`src/rtl/seq_div.sv`:
```
// seq_div: sequential unsigned restoring divider, one quotient bit per clock.
//
// Ports:
//   clk          rising-edge clock for all state
//   rst_n        asynchronous active-low reset
//   start        operation request, accepted only while ready=1
//   dividend     n-bit unsigned dividend, captured on an accepted start
//   divisor      n-bit unsigned divisor, captured on an accepted start
//   ready        1 in IDLE and DONE (a start is accepted)
//   busy         1 while iterating (RUN)
//   done         one-cycle pulse when quotient/remainder become valid
//   quotient     result, held until the next result is loaded
//   remainder    result, held until the next result is loaded
//   div_by_zero  1 with the results of a divide by zero
module seq_div #(
  parameter int n = 32
) (
  input  logic         clk,
  input  logic         rst_n,
  input  logic         start,
  input  logic [n-1:0] dividend,
  input  logic [n-1:0] divisor,
  output logic         ready,
  output logic         busy,
  output logic         done,
  output logic [n-1:0] quotient,
  output logic [n-1:0] remainder,
  output logic         div_by_zero
);

  localparam int CW = $clog2(n + 1);

  typedef enum logic [1:0] {IDLE, RUN, DONE} state_t;

  state_t          state;
  logic [n:0]      a_reg;    // partial remainder
  logic [n-1:0]    q_reg;    // dividend shifting out, quotient shifting in
  logic [n-1:0]    m_reg;    // divisor
  logic [CW-1:0]   cnt_reg;  // iterations left

  // One restoring step: S = {A, next dividend bit}, trial D = S - M.
  logic [n:0]   s_val;
  logic [n:0]   m_ext;
  logic [n:0]   d_val;
  logic [n+1:0] borrow;
  logic         bout;
  logic [n:0]   a_step;
  logic [n-1:0] q_step;

  assign s_val     = {a_reg[n-1:0], q_reg[n-1]};
  assign m_ext     = {1'b0, m_reg};
  assign borrow[0] = 1'b0;

  // Ripple-borrow subtractor, one full-subtractor cell per bit.
  genvar gi;
  generate
    for (gi = 0; gi <= n; gi++) begin : g_sub
      assign d_val[gi]    = s_val[gi] ^ m_ext[gi] ^ borrow[gi];
      assign borrow[gi+1] = (~s_val[gi] & m_ext[gi]) |
                            (~(s_val[gi] ^ m_ext[gi]) & borrow[gi]);
    end
  endgenerate

  // A borrow out means S < M: keep S (restore) and shift in a 0.
  assign bout   = borrow[n+1];
  assign a_step = bout ? s_val : d_val;
  assign q_step = {q_reg[n-2:0], ~bout};

  // After every step A < M, so the top bit of A never carries information.
  logic unused_a_msb;
  assign unused_a_msb = a_reg[n];

  always_ff @(posedge clk or negedge rst_n) begin
    if (!rst_n) begin
      state       <= IDLE;
      a_reg       <= '0;
      q_reg       <= '0;
      m_reg       <= '0;
      cnt_reg     <= '0;
      ready       <= 1'b1;
      busy        <= 1'b0;
      done        <= 1'b0;
      quotient    <= '0;
      remainder   <= '0;
      div_by_zero <= 1'b0;
    end else begin
      done <= 1'b0;
      case (state)
        IDLE, DONE: begin
          if (start) begin
            if (divisor == '0) begin
              // No iteration: report all-ones quotient right away.
              state       <= DONE;
              done        <= 1'b1;
              quotient    <= '1;
              remainder   <= dividend;
              div_by_zero <= 1'b1;
            end else begin
              state   <= RUN;
              ready   <= 1'b0;
              busy    <= 1'b1;
              a_reg   <= '0;
              q_reg   <= dividend;
              m_reg   <= divisor;
              cnt_reg <= CW'(n);
            end
          end else begin
            state <= IDLE;
          end
        end
        RUN: begin
          a_reg   <= a_step;
          q_reg   <= q_step;
          cnt_reg <= cnt_reg - 1'b1;
          if (cnt_reg == CW'(1)) begin
            // Last step: publish this step's values directly.
            state       <= DONE;
            ready       <= 1'b1;
            busy        <= 1'b0;
            done        <= 1'b1;
            quotient    <= q_step;
            remainder   <= a_step[n-1:0];
            div_by_zero <= 1'b0;
          end
        end
        default: begin
          state <= IDLE;
          ready <= 1'b1;
          busy  <= 1'b0;
        end
      endcase
    end
  end

endmodule

```
`config.mk`:
```
export PLATFORM = asap7
export DESIGN_NAME = seq_div
export DESIGN_NICKNAME = d
export VERILOG_FILES = /design/src/rtl/seq_div.sv
export SDC_FILE = /design/constraint.sdc
export NUM_CORES = 1
export LEC_CHECK = 0
export BUFFER_PORTS_ARGS = -buffer_cell BUFx2_ASAP7_75t_R
export CORE_MARGIN = 0.5
export CORE_UTILIZATION = 45
export CORNER = BC
export CTS_BUF_LIST = BUFx16f_ASAP7_75t_R
export DETAILED_ROUTE_END_ITERATION = 16
export PLACE_DENSITY = 0.71
export SLEW_MARGIN = 20
export SYNTH_ARGS = -nofsm -noshare
export SYNTH_HDL_FRONTEND = slang
export SYNTH_SLANG_ARGS = --single-unit
```
`constraint.sdc`:
```
# times in ps, capacitances in fF
create_clock -name clk -period 2070 [get_ports clk]
set_clock_uncertainty 10 [all_clocks]
set_input_delay 414 -clock clk [delete_from_list [all_inputs] [get_ports clk]]
set_output_delay 414 -clock clk [all_outputs]
set_load 2 [all_outputs]
```
`asap7_excerpts/config.mk`:
```
# From asap7/config.mk (excerpt)
# The design's config.mk overrides what is set with ?=.
export DONT_USE_CELLS          = *x1p*_ASAP7* *xp*_ASAP7*
export DONT_USE_CELLS          += SDF* ICG*
export PLACE_DENSITY ?= 0.60
export MIN_ROUTING_LAYER       ?= M2
export MIN_CLK_ROUTING_LAYER   ?= M4
export MAX_ROUTING_LAYER       ?= M7
```
`asap7_excerpts/tech.lef`:
```
# From asap7/lef/asap7_tech_1x_201209.lef (excerpt)
LAYER M2
  TYPE ROUTING ;
  DIRECTION HORIZONTAL ;
  WIDTH 0.018 ;
  PITCH 0.045 0.036 ;
END M2
LAYER M3
  TYPE ROUTING ;
  DIRECTION VERTICAL ;
  PITCH 0.036 ;
  WIDTH 0.018 ;
END M3
LAYER M4
  TYPE ROUTING ;
  DIRECTION HORIZONTAL ;
  PITCH 0.048 ;
  WIDTH 0.024 ;
END M4
LAYER M5
  TYPE ROUTING ;
  DIRECTION VERTICAL ;
  PITCH 0.048 ;
  WIDTH 0.024 ;
END M5
LAYER M6
  TYPE ROUTING ;
  DIRECTION HORIZONTAL ;
  PITCH 0.064 ;
  WIDTH 0.032 ;
END M6
LAYER M7
  TYPE ROUTING ;
  DIRECTION VERTICAL ;
  PITCH 0.064 ;
  WIDTH 0.032 ;
  TYPE ROUTING ;
  DIRECTION VERTICAL ;
END M7
# From asap7/lef/asap7sc7p5t_28_R_1x_220121a.lef (excerpt)
SITE asap7sc7p5t
  CLASS CORE ;
  SIZE 0.054 BY 0.270 ;
END asap7sc7p5t
```
`asap7_excerpts/setRC.tcl`:
```
# From asap7/setRC.tcl (excerpt)
# Resistance in kohm and capacitance in fF, per um of wire. Final timing uses extracted values instead.
set_layer_rc -layer M2 -resistance 4.62311E-02 -capacitance 1.84542E-01
set_layer_rc -layer M3 -resistance 3.63251E-02 -capacitance 1.53955E-01
set_layer_rc -layer M4 -resistance 2.03083E-02 -capacitance 1.89434E-01
set_layer_rc -layer M5 -resistance 1.93005E-02 -capacitance 1.71593E-01
set_layer_rc -layer M6 -resistance 1.18619E-02 -capacitance 1.76146E-01
set_layer_rc -layer M7 -resistance 1.25311E-02 -capacitance 1.47030E-01
set_wire_rc -signal -resistance 3.23151E-02 -capacitance 1.73323E-01
set_wire_rc -clock -resistance 5.13971E-02 -capacitance 1.44549E-01
```
`asap7_excerpts/cells.lib`:
```
/* An excerpt, not the whole library; the values are those that the flow read. It holds, for a
   selection of cell families, the type with the most instances after synthesis. Some cells of the
   worst setup path after synthesis are included. Delay tables are given for some arcs of that path,
   cut to the rows and columns near its slews and loads. Where several tables fit an arc's edges,
   the slowest sets its delay; tables that set no delay on this path are left out. Units and nominal
   conditions, the same in each file, are given once. Everything else is left out. */
/* asap7/lib/NLDM/asap7sc7p5t_AO_RVT_FF_nldm_211120.lib.gz */
library (asap7sc7p5t_AO_RVT_FF_nldm_211120) {
  delay_model : table_lookup;
  capacitive_load_unit (1,ff);
  leakage_power_unit : "1pW";
  time_unit : "1ps";
  voltage_unit : "1V";
  input_threshold_pct_fall : 50;
  input_threshold_pct_rise : 50;
  nom_temperature : 0;
  nom_voltage : 0.77;
  output_threshold_pct_fall : 50;
  output_threshold_pct_rise : 50;
  slew_lower_threshold_pct_fall : 10;
  slew_lower_threshold_pct_rise : 10;
  slew_upper_threshold_pct_fall : 90;
  slew_upper_threshold_pct_rise : 90;
  operating_conditions (PVT_0P77V_0C) {
    process : 1;
    temperature : 0;
    voltage : 0.77;
  }
  lu_table_template (delay_template_7x7_x1) {
    variable_1 : input_net_transition;
    variable_2 : total_output_net_capacitance;
  }
  cell (AO221x2_ASAP7_75t_R) {
    area : 0.16038;
    pin (Y) {
      direction : output;
      function : "(A1 * A2) + (B1 * B2) + (C)";
      timing () {
        related_pin : "C";
        timing_sense : positive_unate;
        timing_type : combinational;
        when : "(A1 * !A2 * B1 * !B2)";
        cell_fall (delay_template_7x7_x1) {
          index_1 ("5, 10, 20");
          index_2 ("1.44, 2.88");
          values ( \
            "25.6064, 28.5583", \
            "26.7387, 29.6882", \
            "28.9955, 31.9456" \
          );
        }
      }
    }
    pin (A1) {
      direction : input;
      capacitance : 0.523944;
      rise_capacitance : 0.516695;
      fall_capacitance : 0.523944;
    }
    pin (A2) {
      direction : input;
      capacitance : 0.489429;
      rise_capacitance : 0.487333;
      fall_capacitance : 0.489429;
    }
    pin (B1) {
      direction : input;
      capacitance : 0.570629;
      rise_capacitance : 0.570541;
      fall_capacitance : 0.570629;
    }
    pin (B2) {
      direction : input;
      capacitance : 0.537131;
      rise_capacitance : 0.537131;
      fall_capacitance : 0.532441;
    }
    pin (C) {
      direction : input;
      capacitance : 0.533998;
      rise_capacitance : 0.526702;
      fall_capacitance : 0.533998;
    }
  }
  cell (AOI21x1_ASAP7_75t_R) {
    area : 0.11664;
    leakage_power () {
      value : 80.7926;
    }
    pin (Y) {
      direction : output;
      function : "(!A1 * !B) + (!A2 * !B)";
    }
    pin (A1) {
      direction : input;
      capacitance : 1.23979;
      rise_capacitance : 1.22328;
      fall_capacitance : 1.23979;
    }
    pin (A2) {
      direction : input;
      capacitance : 1.08977;
      rise_capacitance : 1.08884;
      fall_capacitance : 1.08977;
    }
    pin (B) {
      direction : input;
      capacitance : 1.24162;
      rise_capacitance : 1.24162;
      fall_capacitance : 1.23913;
    }
  }
}
/* asap7/lib/NLDM/asap7sc7p5t_INVBUF_RVT_FF_nldm_220122.lib.gz */
library (asap7sc7p5t_INVBUF_RVT_FF_nldm_211120) {
  lu_table_template (delay_template_7x7_x1) {
    variable_1 : input_net_transition;
    variable_2 : total_output_net_capacitance;
  }
  cell (BUFx2_ASAP7_75t_R) {
    area : 0.0729;
    pin (Y) {
      direction : output;
      function : "A";
      timing () {
        related_pin : "A";
        timing_sense : positive_unate;
        timing_type : combinational;
        cell_rise (delay_template_7x7_x1) {
          index_1 ("40, 80, 160");
          index_2 ("2.88, 5.76, 11.52, 23.04");
          values ( \
            "23.184, 27.2907, 35.1222, 50.3904", \
            "28.1015, 32.3042, 40.0777, 55.4388", \
            "34.398, 38.8072, 46.5747, 61.8341" \
          );
        }
      }
    }
    pin (A) {
      direction : input;
      capacitance : 0.577042;
      rise_capacitance : 0.577042;
      fall_capacitance : 0.576706;
    }
  }
  cell (INVx1_ASAP7_75t_R) {
    area : 0.04374;
    leakage_power () {
      value : 32.6162;
    }
    pin (Y) {
      direction : output;
      function : "!A";
    }
    pin (A) {
      direction : input;
      capacitance : 0.683716;
      rise_capacitance : 0.683678;
      fall_capacitance : 0.683716;
    }
  }
}
/* asap7/lib/NLDM/asap7sc7p5t_OA_RVT_FF_nldm_211120.lib.gz */
library (asap7sc7p5t_OA_RVT_FF_nldm_211120) {
  lu_table_template (delay_template_7x7_x1) {
    variable_1 : input_net_transition;
    variable_2 : total_output_net_capacitance;
  }
  cell (OAI21x1_ASAP7_75t_R) {
    area : 0.11664;
    pin (Y) {
      direction : output;
      function : "(!A1 * !A2) + (!B)";
      timing () {
        related_pin : "B";
        timing_sense : negative_unate;
        timing_type : combinational;
        when : "(!A1 * A2)";
        cell_rise (delay_template_7x7_x1) {
          index_1 ("10, 20");
          index_2 ("0.72, 1.44");
          values ( \
            "5.77036, 7.0775", \
            "7.50921, 9.28714" \
          );
        }
      }
    }
    pin (A1) {
      direction : input;
      capacitance : 1.23921;
      rise_capacitance : 1.23921;
      fall_capacitance : 1.22492;
    }
    pin (A2) {
      direction : input;
      capacitance : 1.07892;
      rise_capacitance : 1.07761;
      fall_capacitance : 1.07892;
    }
    pin (B) {
      direction : input;
      capacitance : 1.37889;
      rise_capacitance : 1.37827;
      fall_capacitance : 1.37889;
    }
  }
}
/* asap7/lib/NLDM/asap7sc7p5t_SIMPLE_RVT_FF_nldm_211120.lib.gz */
library (asap7sc7p5t_SIMPLE_RVT_FF_nldm_250407) {
  lu_table_template (delay_template_7x7) {
    variable_1 : input_net_transition;
    variable_2 : total_output_net_capacitance;
  }
  cell (FAx1_ASAP7_75t_R) {
    area : 0.20412;
    pin (CON) {
      direction : output;
      function : "(!A * !B) + (!A * !CI) + (!B * !CI)";
      timing () {
        related_pin : "CI";
        timing_sense : negative_unate;
        timing_type : combinational;
        when : "(!A * B)";
        cell_rise (delay_template_7x7) {
          index_1 ("5, 10, 20");
          index_2 ("0.72, 1.44, 2.88");
          values ( \
            "13.4748, 17.357, 24.9282", \
            "14.9002, 18.8075, 26.4331", \
            "17.9819, 21.8717, 29.5052" \
          );
        }
      }
    }
    pin (SN) {
      direction : output;
      function : "(A * B * !CI) + (A * !B * CI) + (!A * B * CI) + (!A * !B * !CI)";
    }
    pin (A) {
      direction : input;
      capacitance : 2.04328;
      rise_capacitance : 2.04328;
      fall_capacitance : 2.0414;
    }
    pin (B) {
      direction : input;
      capacitance : 2.24198;
      rise_capacitance : 2.23871;
      fall_capacitance : 2.24198;
    }
    pin (CI) {
      direction : input;
      capacitance : 1.65129;
      rise_capacitance : 1.64904;
      fall_capacitance : 1.65129;
    }
  }
  cell (NAND2x1_ASAP7_75t_R) {
    area : 0.08748;
    cell_leakage_power : 73.0228;
    leakage_power () {
      value : 73.0228;
    }
    pin (Y) {
      direction : output;
      function : "(!A) + (!B)";
      timing () {
        related_pin : "B";
        timing_sense : negative_unate;
        timing_type : combinational;
        cell_fall (delay_template_7x7) {
          index_1 ("20, 40");
          index_2 ("0.72, 1.44");
          values ( \
            "7.52647, 9.95867", \
            "9.01385, 12.2779" \
          );
        }
      }
    }
    pin (A) {
      direction : input;
      capacitance : 1.07898;
      rise_capacitance : 1.07898;
      fall_capacitance : 1.04531;
    }
    pin (B) {
      direction : input;
      capacitance : 1.08055;
      rise_capacitance : 1.07894;
      fall_capacitance : 1.08055;
    }
  }
}
/* asap7/lib/NLDM/asap7sc7p5t_SEQ_RVT_FF_nldm_220123.lib */
library (asap7sc7p5t_SEQ_RVT_FF_nldm_220123) {
  lu_table_template (delay_template_7x7) {
    variable_1 : input_net_transition;
    variable_2 : total_output_net_capacitance;
  }
  cell (DFFASRHQNx1_ASAP7_75t_R) {
    area : 0.37908;
    leakage_power () {
      value : 190.671;
    }
    pin (QN) {
      direction : output;
      function : "IQN";
      timing () {
        related_pin : "CLK";
        timing_sense : non_unate;
        timing_type : rising_edge;
        cell_fall (delay_template_7x7) {
          index_1 ("5, 10");
          index_2 ("1.44, 2.88, 5.76");
          values ( \
            "40.4407, 46.7566, 56.3899", \
            "41.9779, 48.2945, 57.9249" \
          );
        }
      }
    }
    pin (CLK) {
      direction : input;
      capacitance : 0.503152;
      rise_capacitance : 0.503152;
      fall_capacitance : 0.502958;
    }
    pin (D) {
      direction : input;
      capacitance : 0.623429;
      rise_capacitance : 0.623429;
      fall_capacitance : 0.620511;
    }
    pin (RESETN) {
      direction : input;
      capacitance : 0.802909;
      rise_capacitance : 0.802909;
      fall_capacitance : 0.800303;
    }
    pin (SETN) {
      direction : input;
      capacitance : 1.16446;
      rise_capacitance : 1.16211;
      fall_capacitance : 1.16446;
    }
    ff (IQN,IQNN) {
      clear : "!SETN";
      clocked_on : "CLK";
      next_state : "!D";
      preset : "!RESETN";
    }
  }
}
```
# The excerpt's cells in the synthesized netlist
[synth_cell_usage] cell_type="DFFASRHQNx1" count=172 total_area_um2=65.202
[synth_cell_usage] cell_type="INVx1" count=155 total_area_um2=6.780
[synth_cell_usage] cell_type="AOI21x1" count=85 total_area_um2=9.914
[synth_cell_usage] cell_type="NAND2x1" count=73 total_area_um2=6.386
[synth_cell_usage] cell_type="BUFx2" count=53 total_area_um2=3.864
[synth_cell_usage] cell_type="OAI21x1" count=37 total_area_um2=4.316
[synth_cell_usage] cell_type="FAx1" count=31 total_area_um2=6.328
[synth_cell_usage] cell_type="AO221x2" count=7 total_area_um2=1.123
[synth_cell_usage] cell_type="other types (25)" count=331 total_area_um2=34.657
[synth_cell_usage] cell_type="total" count=944 total_area_um2=138.568

# Slew, load and delay along the worst setup path after synthesis
# No wires, ideal clock.
[synth_launch] kind="reg-to-reg" launch_clk_at_ps=0.0
[synth_arcs] cell_type="DFFASRHQNx1" pins="CLK -> QN" edge_in_out="rise -> fall" input_slew_ps=0.0 fanout=3 load_cap_fF=2.81 cell_delay_ps=44.9 t_out_ps=44.9
[synth_arcs] cell_type="AND2x2" pins="B -> Y" edge_in_out="fall -> fall" input_slew_ps=26.5 fanout=1 load_cap_fF=1.65 cell_delay_ps=20.7 t_out_ps=65.6
[synth_arcs] cell_type="FAx1" pins="CI -> CON" edge_in_out="fall -> rise" input_slew_ps=8.2 fanout=1 load_cap_fF=0.68 cell_delay_ps=14.2 t_out_ps=79.8
[synth_arcs] cell_type="INVx1" pins="A -> Y" edge_in_out="rise -> fall" input_slew_ps=27.6 fanout=1 load_cap_fF=1.65 cell_delay_ps=11.9 t_out_ps=91.7
[synth_arcs] cell_type="FAx1" pins="CI -> CON" edge_in_out="fall -> rise" input_slew_ps=14.6 fanout=1 load_cap_fF=0.68 cell_delay_ps=16.1 t_out_ps=107.8
[synth_arcs] cell_type="INVx1" pins="A -> Y" edge_in_out="rise -> fall" input_slew_ps=27.1 fanout=1 load_cap_fF=1.65 cell_delay_ps=11.9 t_out_ps=119.7
[synth_arcs] cell_type="FAx1" pins="CI -> CON" edge_in_out="fall -> rise" input_slew_ps=14.5 fanout=1 load_cap_fF=0.68 cell_delay_ps=16.1 t_out_ps=135.8
[synth_arcs] cell_type="INVx1" pins="A -> Y" edge_in_out="rise -> fall" input_slew_ps=27.1 fanout=1 load_cap_fF=1.65 cell_delay_ps=11.9 t_out_ps=147.6
[synth_arcs] cell_type="FAx1" pins="CI -> CON" edge_in_out="fall -> rise" input_slew_ps=14.5 fanout=1 load_cap_fF=0.68 cell_delay_ps=16.1 t_out_ps=163.7
[synth_arcs] cell_type="INVx1" pins="A -> Y" edge_in_out="rise -> fall" input_slew_ps=27.1 fanout=1 load_cap_fF=1.65 cell_delay_ps=11.9 t_out_ps=175.6
[synth_arcs] cell_type="FAx1" pins="CI -> CON" edge_in_out="fall -> rise" input_slew_ps=14.5 fanout=1 load_cap_fF=0.68 cell_delay_ps=16.1 t_out_ps=191.7
[synth_arcs] cell_type="INVx1" pins="A -> Y" edge_in_out="rise -> fall" input_slew_ps=27.1 fanout=1 load_cap_fF=1.65 cell_delay_ps=11.9 t_out_ps=203.5
[synth_arcs] cell_type="[... 44 more ...]"
[synth_arcs] cell_type="FAx1" pins="CI -> CON" edge_in_out="fall -> rise" input_slew_ps=14.5 fanout=1 load_cap_fF=0.68 cell_delay_ps=16.1 t_out_ps=834.5
[synth_arcs] cell_type="INVx1" pins="A -> Y" edge_in_out="rise -> fall" input_slew_ps=27.1 fanout=1 load_cap_fF=1.65 cell_delay_ps=11.9 t_out_ps=846.4
[synth_arcs] cell_type="FAx1" pins="CI -> CON" edge_in_out="fall -> rise" input_slew_ps=14.5 fanout=1 load_cap_fF=0.68 cell_delay_ps=16.1 t_out_ps=862.5
[synth_arcs] cell_type="INVx1" pins="A -> Y" edge_in_out="rise -> fall" input_slew_ps=27.1 fanout=1 load_cap_fF=1.65 cell_delay_ps=11.9 t_out_ps=874.3
[synth_arcs] cell_type="FAx1" pins="CI -> CON" edge_in_out="fall -> rise" input_slew_ps=14.5 fanout=1 load_cap_fF=1.65 cell_delay_ps=21.3 t_out_ps=895.6
[synth_arcs] cell_type="FAx1" pins="CI -> CON" edge_in_out="rise -> fall" input_slew_ps=36.5 fanout=3 load_cap_fF=2.35 cell_delay_ps=26.9 t_out_ps=922.5
[synth_arcs] cell_type="NAND2x1" pins="B -> Y" edge_in_out="fall -> rise" input_slew_ps=36.5 fanout=9 load_cap_fF=5.69 cell_delay_ps=30.5 t_out_ps=953.0
[synth_arcs] cell_type="BUFx2" pins="A -> Y" edge_in_out="rise -> rise" input_slew_ps=41.5 fanout=10 load_cap_fF=10.79 cell_delay_ps=34.3 t_out_ps=987.3
[synth_arcs] cell_type="NAND2x1" pins="B -> Y" edge_in_out="rise -> fall" input_slew_ps=35.2 fanout=1 load_cap_fF=0.43 cell_delay_ps=7.4 t_out_ps=994.7
[synth_arcs] cell_type="OA211x2" pins="B -> Y" edge_in_out="fall -> fall" input_slew_ps=10.2 fanout=2 load_cap_fF=1.77 cell_delay_ps=27.9 t_out_ps=1022.6
[synth_arcs] cell_type="AO221x2" pins="C -> Y" edge_in_out="fall -> fall" input_slew_ps=12.1 fanout=1 load_cap_fF=1.38 cell_delay_ps=27.1 t_out_ps=1049.7
[synth_arcs] cell_type="OAI21x1" pins="B -> Y" edge_in_out="fall -> rise" input_slew_ps=10.2 fanout=1 load_cap_fF=0.62 cell_delay_ps=5.6 t_out_ps=1055.3
[synth_capture] t_arrival_ps=1055.3 t_required_ps=2044.7 slack_ps=989.4

==> flow_metrics.env <==
export IMPL_status="finished, violations left"
export IMPL_failed_checks="slew limit"
export IMPL_cts_setup_buffers=0
export IMPL_dp_slack_ps=895.8
export IMPL_core_um2=302.3
export IMPL_yosys_area_share_adder_pct=4.566
export IMPL_drt_total_wl_mm=2.860
export IMPL_dr_first_iter_drc_count=401
export IMPL_ys_types=33
export IMPL_setup_viol=0
export IMPL_initial_core_util_pct=45.83
export IMPL_place_gp_congestion=0.5525
export IMPL_dr_pass1_iters=4
export IMPL_power_density_nw_per_um2=5373
export IMPL_synth_seq_cells=172
export IMPL_io_buffers=134
export IMPL_crit_top_cell="FAx1"
export IMPL_num_vias=9725
export IMPL_totalPowerFinal_mw=0.8623
export IMPL_cts_sinks=172
export IMPL_io_pins=135
export IMPL_fp_dieH_um=18.55
export IMPL_final_cells=1339
export IMPL_startpoint_type="register"
export IMPL_wl_m2_mm=1.100
export IMPL_gr_total_overflow=0
export IMPL_cts_made_buffers=17
export IMPL_clk_pin_slew_ps=11
export IMPL_cts_tree="done"
export IMPL_postSynthCellCount=944
export IMPL_fmax_mhz=833.2
export IMPL_postCtsHoldBufs=0
export IMPL_post_route_drc_count=0
export IMPL_tns_ps=0
export IMPL_cp_arrival_ps=1217
export IMPL_worstHoldPathType="register to register"
export IMPL_area_growth_pct=15.83
export IMPL_synth_comb_area_leader="compound AO/OA/AOI/OAI gates"
export IMPL_wl_m3_mm=1.364
export IMPL_cts_max_level=4
export IMPL_dp_hpwl_mm=1.954
export IMPL_syn_area_per_cell_um2=0.1468
export IMPL_cts_buffer_depth=2
export IMPL_hold_violations=0
export IMPL_rrSetupSlack_ps=870
export IMPL_yosys_top_cells_area="DFFASRHQNx1 47%, AOI21x1 7.2%, AO21x1 5.0%"
export IMPL_ir_drop_mv=1.698
export IMPL_worstMarginPinSlew_ps=323.8
export IMPL_slowest_stage="NAND2x2"
export IMPL_ys_warn_count=1
export IMPL_layout_common_cells="172 x DFFASRHQNx1, 172 x TIEHIx1, 155 x INVx1"
export IMPL_finalMaxSlewViolations=21
export IMPL_grt_pass1_vias=8558
export IMPL_grt_pass1_wl_mm=4.553
export IMPL_yosysTopAreaCell="DFFASRHQNx1"
export IMPL_post_cts_resize_count=0
export IMPL_p_leak_nw=79.50
export IMPL_via_per_inst=7.263
export IMPL_wl_per_cell_um=2.136
export IMPL_synth_area_um2=138.6
export IMPL_rsz0062_at_grt="no"
export IMPL_die_width_um=18.55
export IMPL_antenna_cells=0
export IMPL_crit_path_end_kind="register"
export IMPL_slowest_delay_ps=74
export IMPL_path_class="register to register"
export IMPL_grt_max_degree=127
export IMPL_groute_usage_overall_pct=10.38
export IMPL_fin_crit_sh_pct=57.98
export IMPL_m4WireLength_um=315
export IMPL_fin_ws_ps=869.8
export IMPL_synth_compound_area_share_pct=26.97
export IMPL_die_area_um2=344.0
export IMPL_root_buffer="BUFx16f"
export IMPL_critPathRequiredTime_ps=2087
export IMPL_ant_nets=0
export IMPL_placed_cells=1307
export IMPL_synth_top_cell_area_share_pct=47.05
export IMPL_finalCoreUtilization_pct=53.09
export IMPL_fp_row_count=64
export IMPL_drive_gt1_share_pct=22.63
export IMPL_synth_simple_area_share_pct=11.29
export IMPL_clock_latency_ps=53
export IMPL_yosysSeqAreaShare_pct=47.05
export IMPL_num_nets_final=1297
export IMPL_path_max_fanout=63
export IMPL_relSlewSlack_pct=-1.186
export IMPL_max_cap_viol_count=0
export IMPL_synth_xor_area_share_pct=0.1157
export IMPL_min_period_ps=1200
[layout make-up]
class	count	area, um2
flip-flops and latches	172	65.20
repair buffers	141	10.75
tie cells	172	7.523
multi-input cells	540	59.63
inverters	155	6.780
clock inverters	14	1.429
fillers	1587	141.8
well taps	128	3.732
clock buffers	17	5.453
[cells in the mapped netlist, drive strengths merged]
cell / n
DFFASRHQN: 172
INV: 155
AOI21: 85
AO21: 79
BUF: 76
NAND2: 74
AND3: 65
OA21: 37
OAI21: 37
FA: 31
OA211: 29
AO32: 23
AO221: 22
AOI22: 10
OR4: 10
OA22: 9
AND2: 7
OR2: 7
NOR2: 6
OR3: 3
AND4: 1
AO22: 1
AOI211: 1
NOR3: 1
OR5: 1
TIEHI: 1
XOR2: 1
[power breakdown]
| part | switching [mW] | total (mW) | internal (mW) |
|---|---|---|---|
| clock | 0.0575 | 0.137 | 0.0790 |
| combinational | 0.234 | 0.450 | 0.216 |
| sequential | 0.0552 | 0.276 | 0.221 |
[per-stage QoR]
stage               hold WS, ps  area (um2)
floorplan                 26.82       146.0
finish                    28.18       160.5
detailed placement        28.19       153.3
global placement          27.77       153.3
global route              29.24       160.5
CTS                       28.37       160.2
[critical path, delay by kind of cell, from the launching register on]
kind / cells / cell delay, ps
adders and majority gates: 31 / 540
buffers and inverters: 30 / 365
and+or+nand+nor: 3 / 100
AOI/OAI and AO/OA: 3 / 69
DFF: 1 / 43
[path summary, 6_finish.rpt]
path,start,depth (start not counted),to
max in group asynchronous,rst_n,3,quotient[15]
max,m_reg[0],67,remainder[18]
min reg2reg,remainder[16],1,remainder[16]
min in group asynchronous,rst_n,1,a_reg[29]
max reg2reg,m_reg[0],67,remainder[18]
min,remainder[16],1,remainder[16]
[layer usage]
| metal | vias up | global-route usage [%] | share of wire (%) |
|---|---|---|---|
| M1 | 3453 | - | - |
| M2 | 5439 | 27.55 | 38 |
| M3 | 739 | 18.88 | 48 |
| M4 | 94 | 2.406 | 11 |
| M5 | 0 | 2.638 | 2.8 |
| M6 | 0 | 0 | 0 |
| M7 | - | 0 | 0 |
[cells by family after synthesis]
logic type / after synthesis
compound gates: 333
buf+inv: 231
simple gates: 175
flops: 172
fa+ha+maj: 31
xor+xnor: 1
other cells: 1
Power figures use the tool's default switching activity.
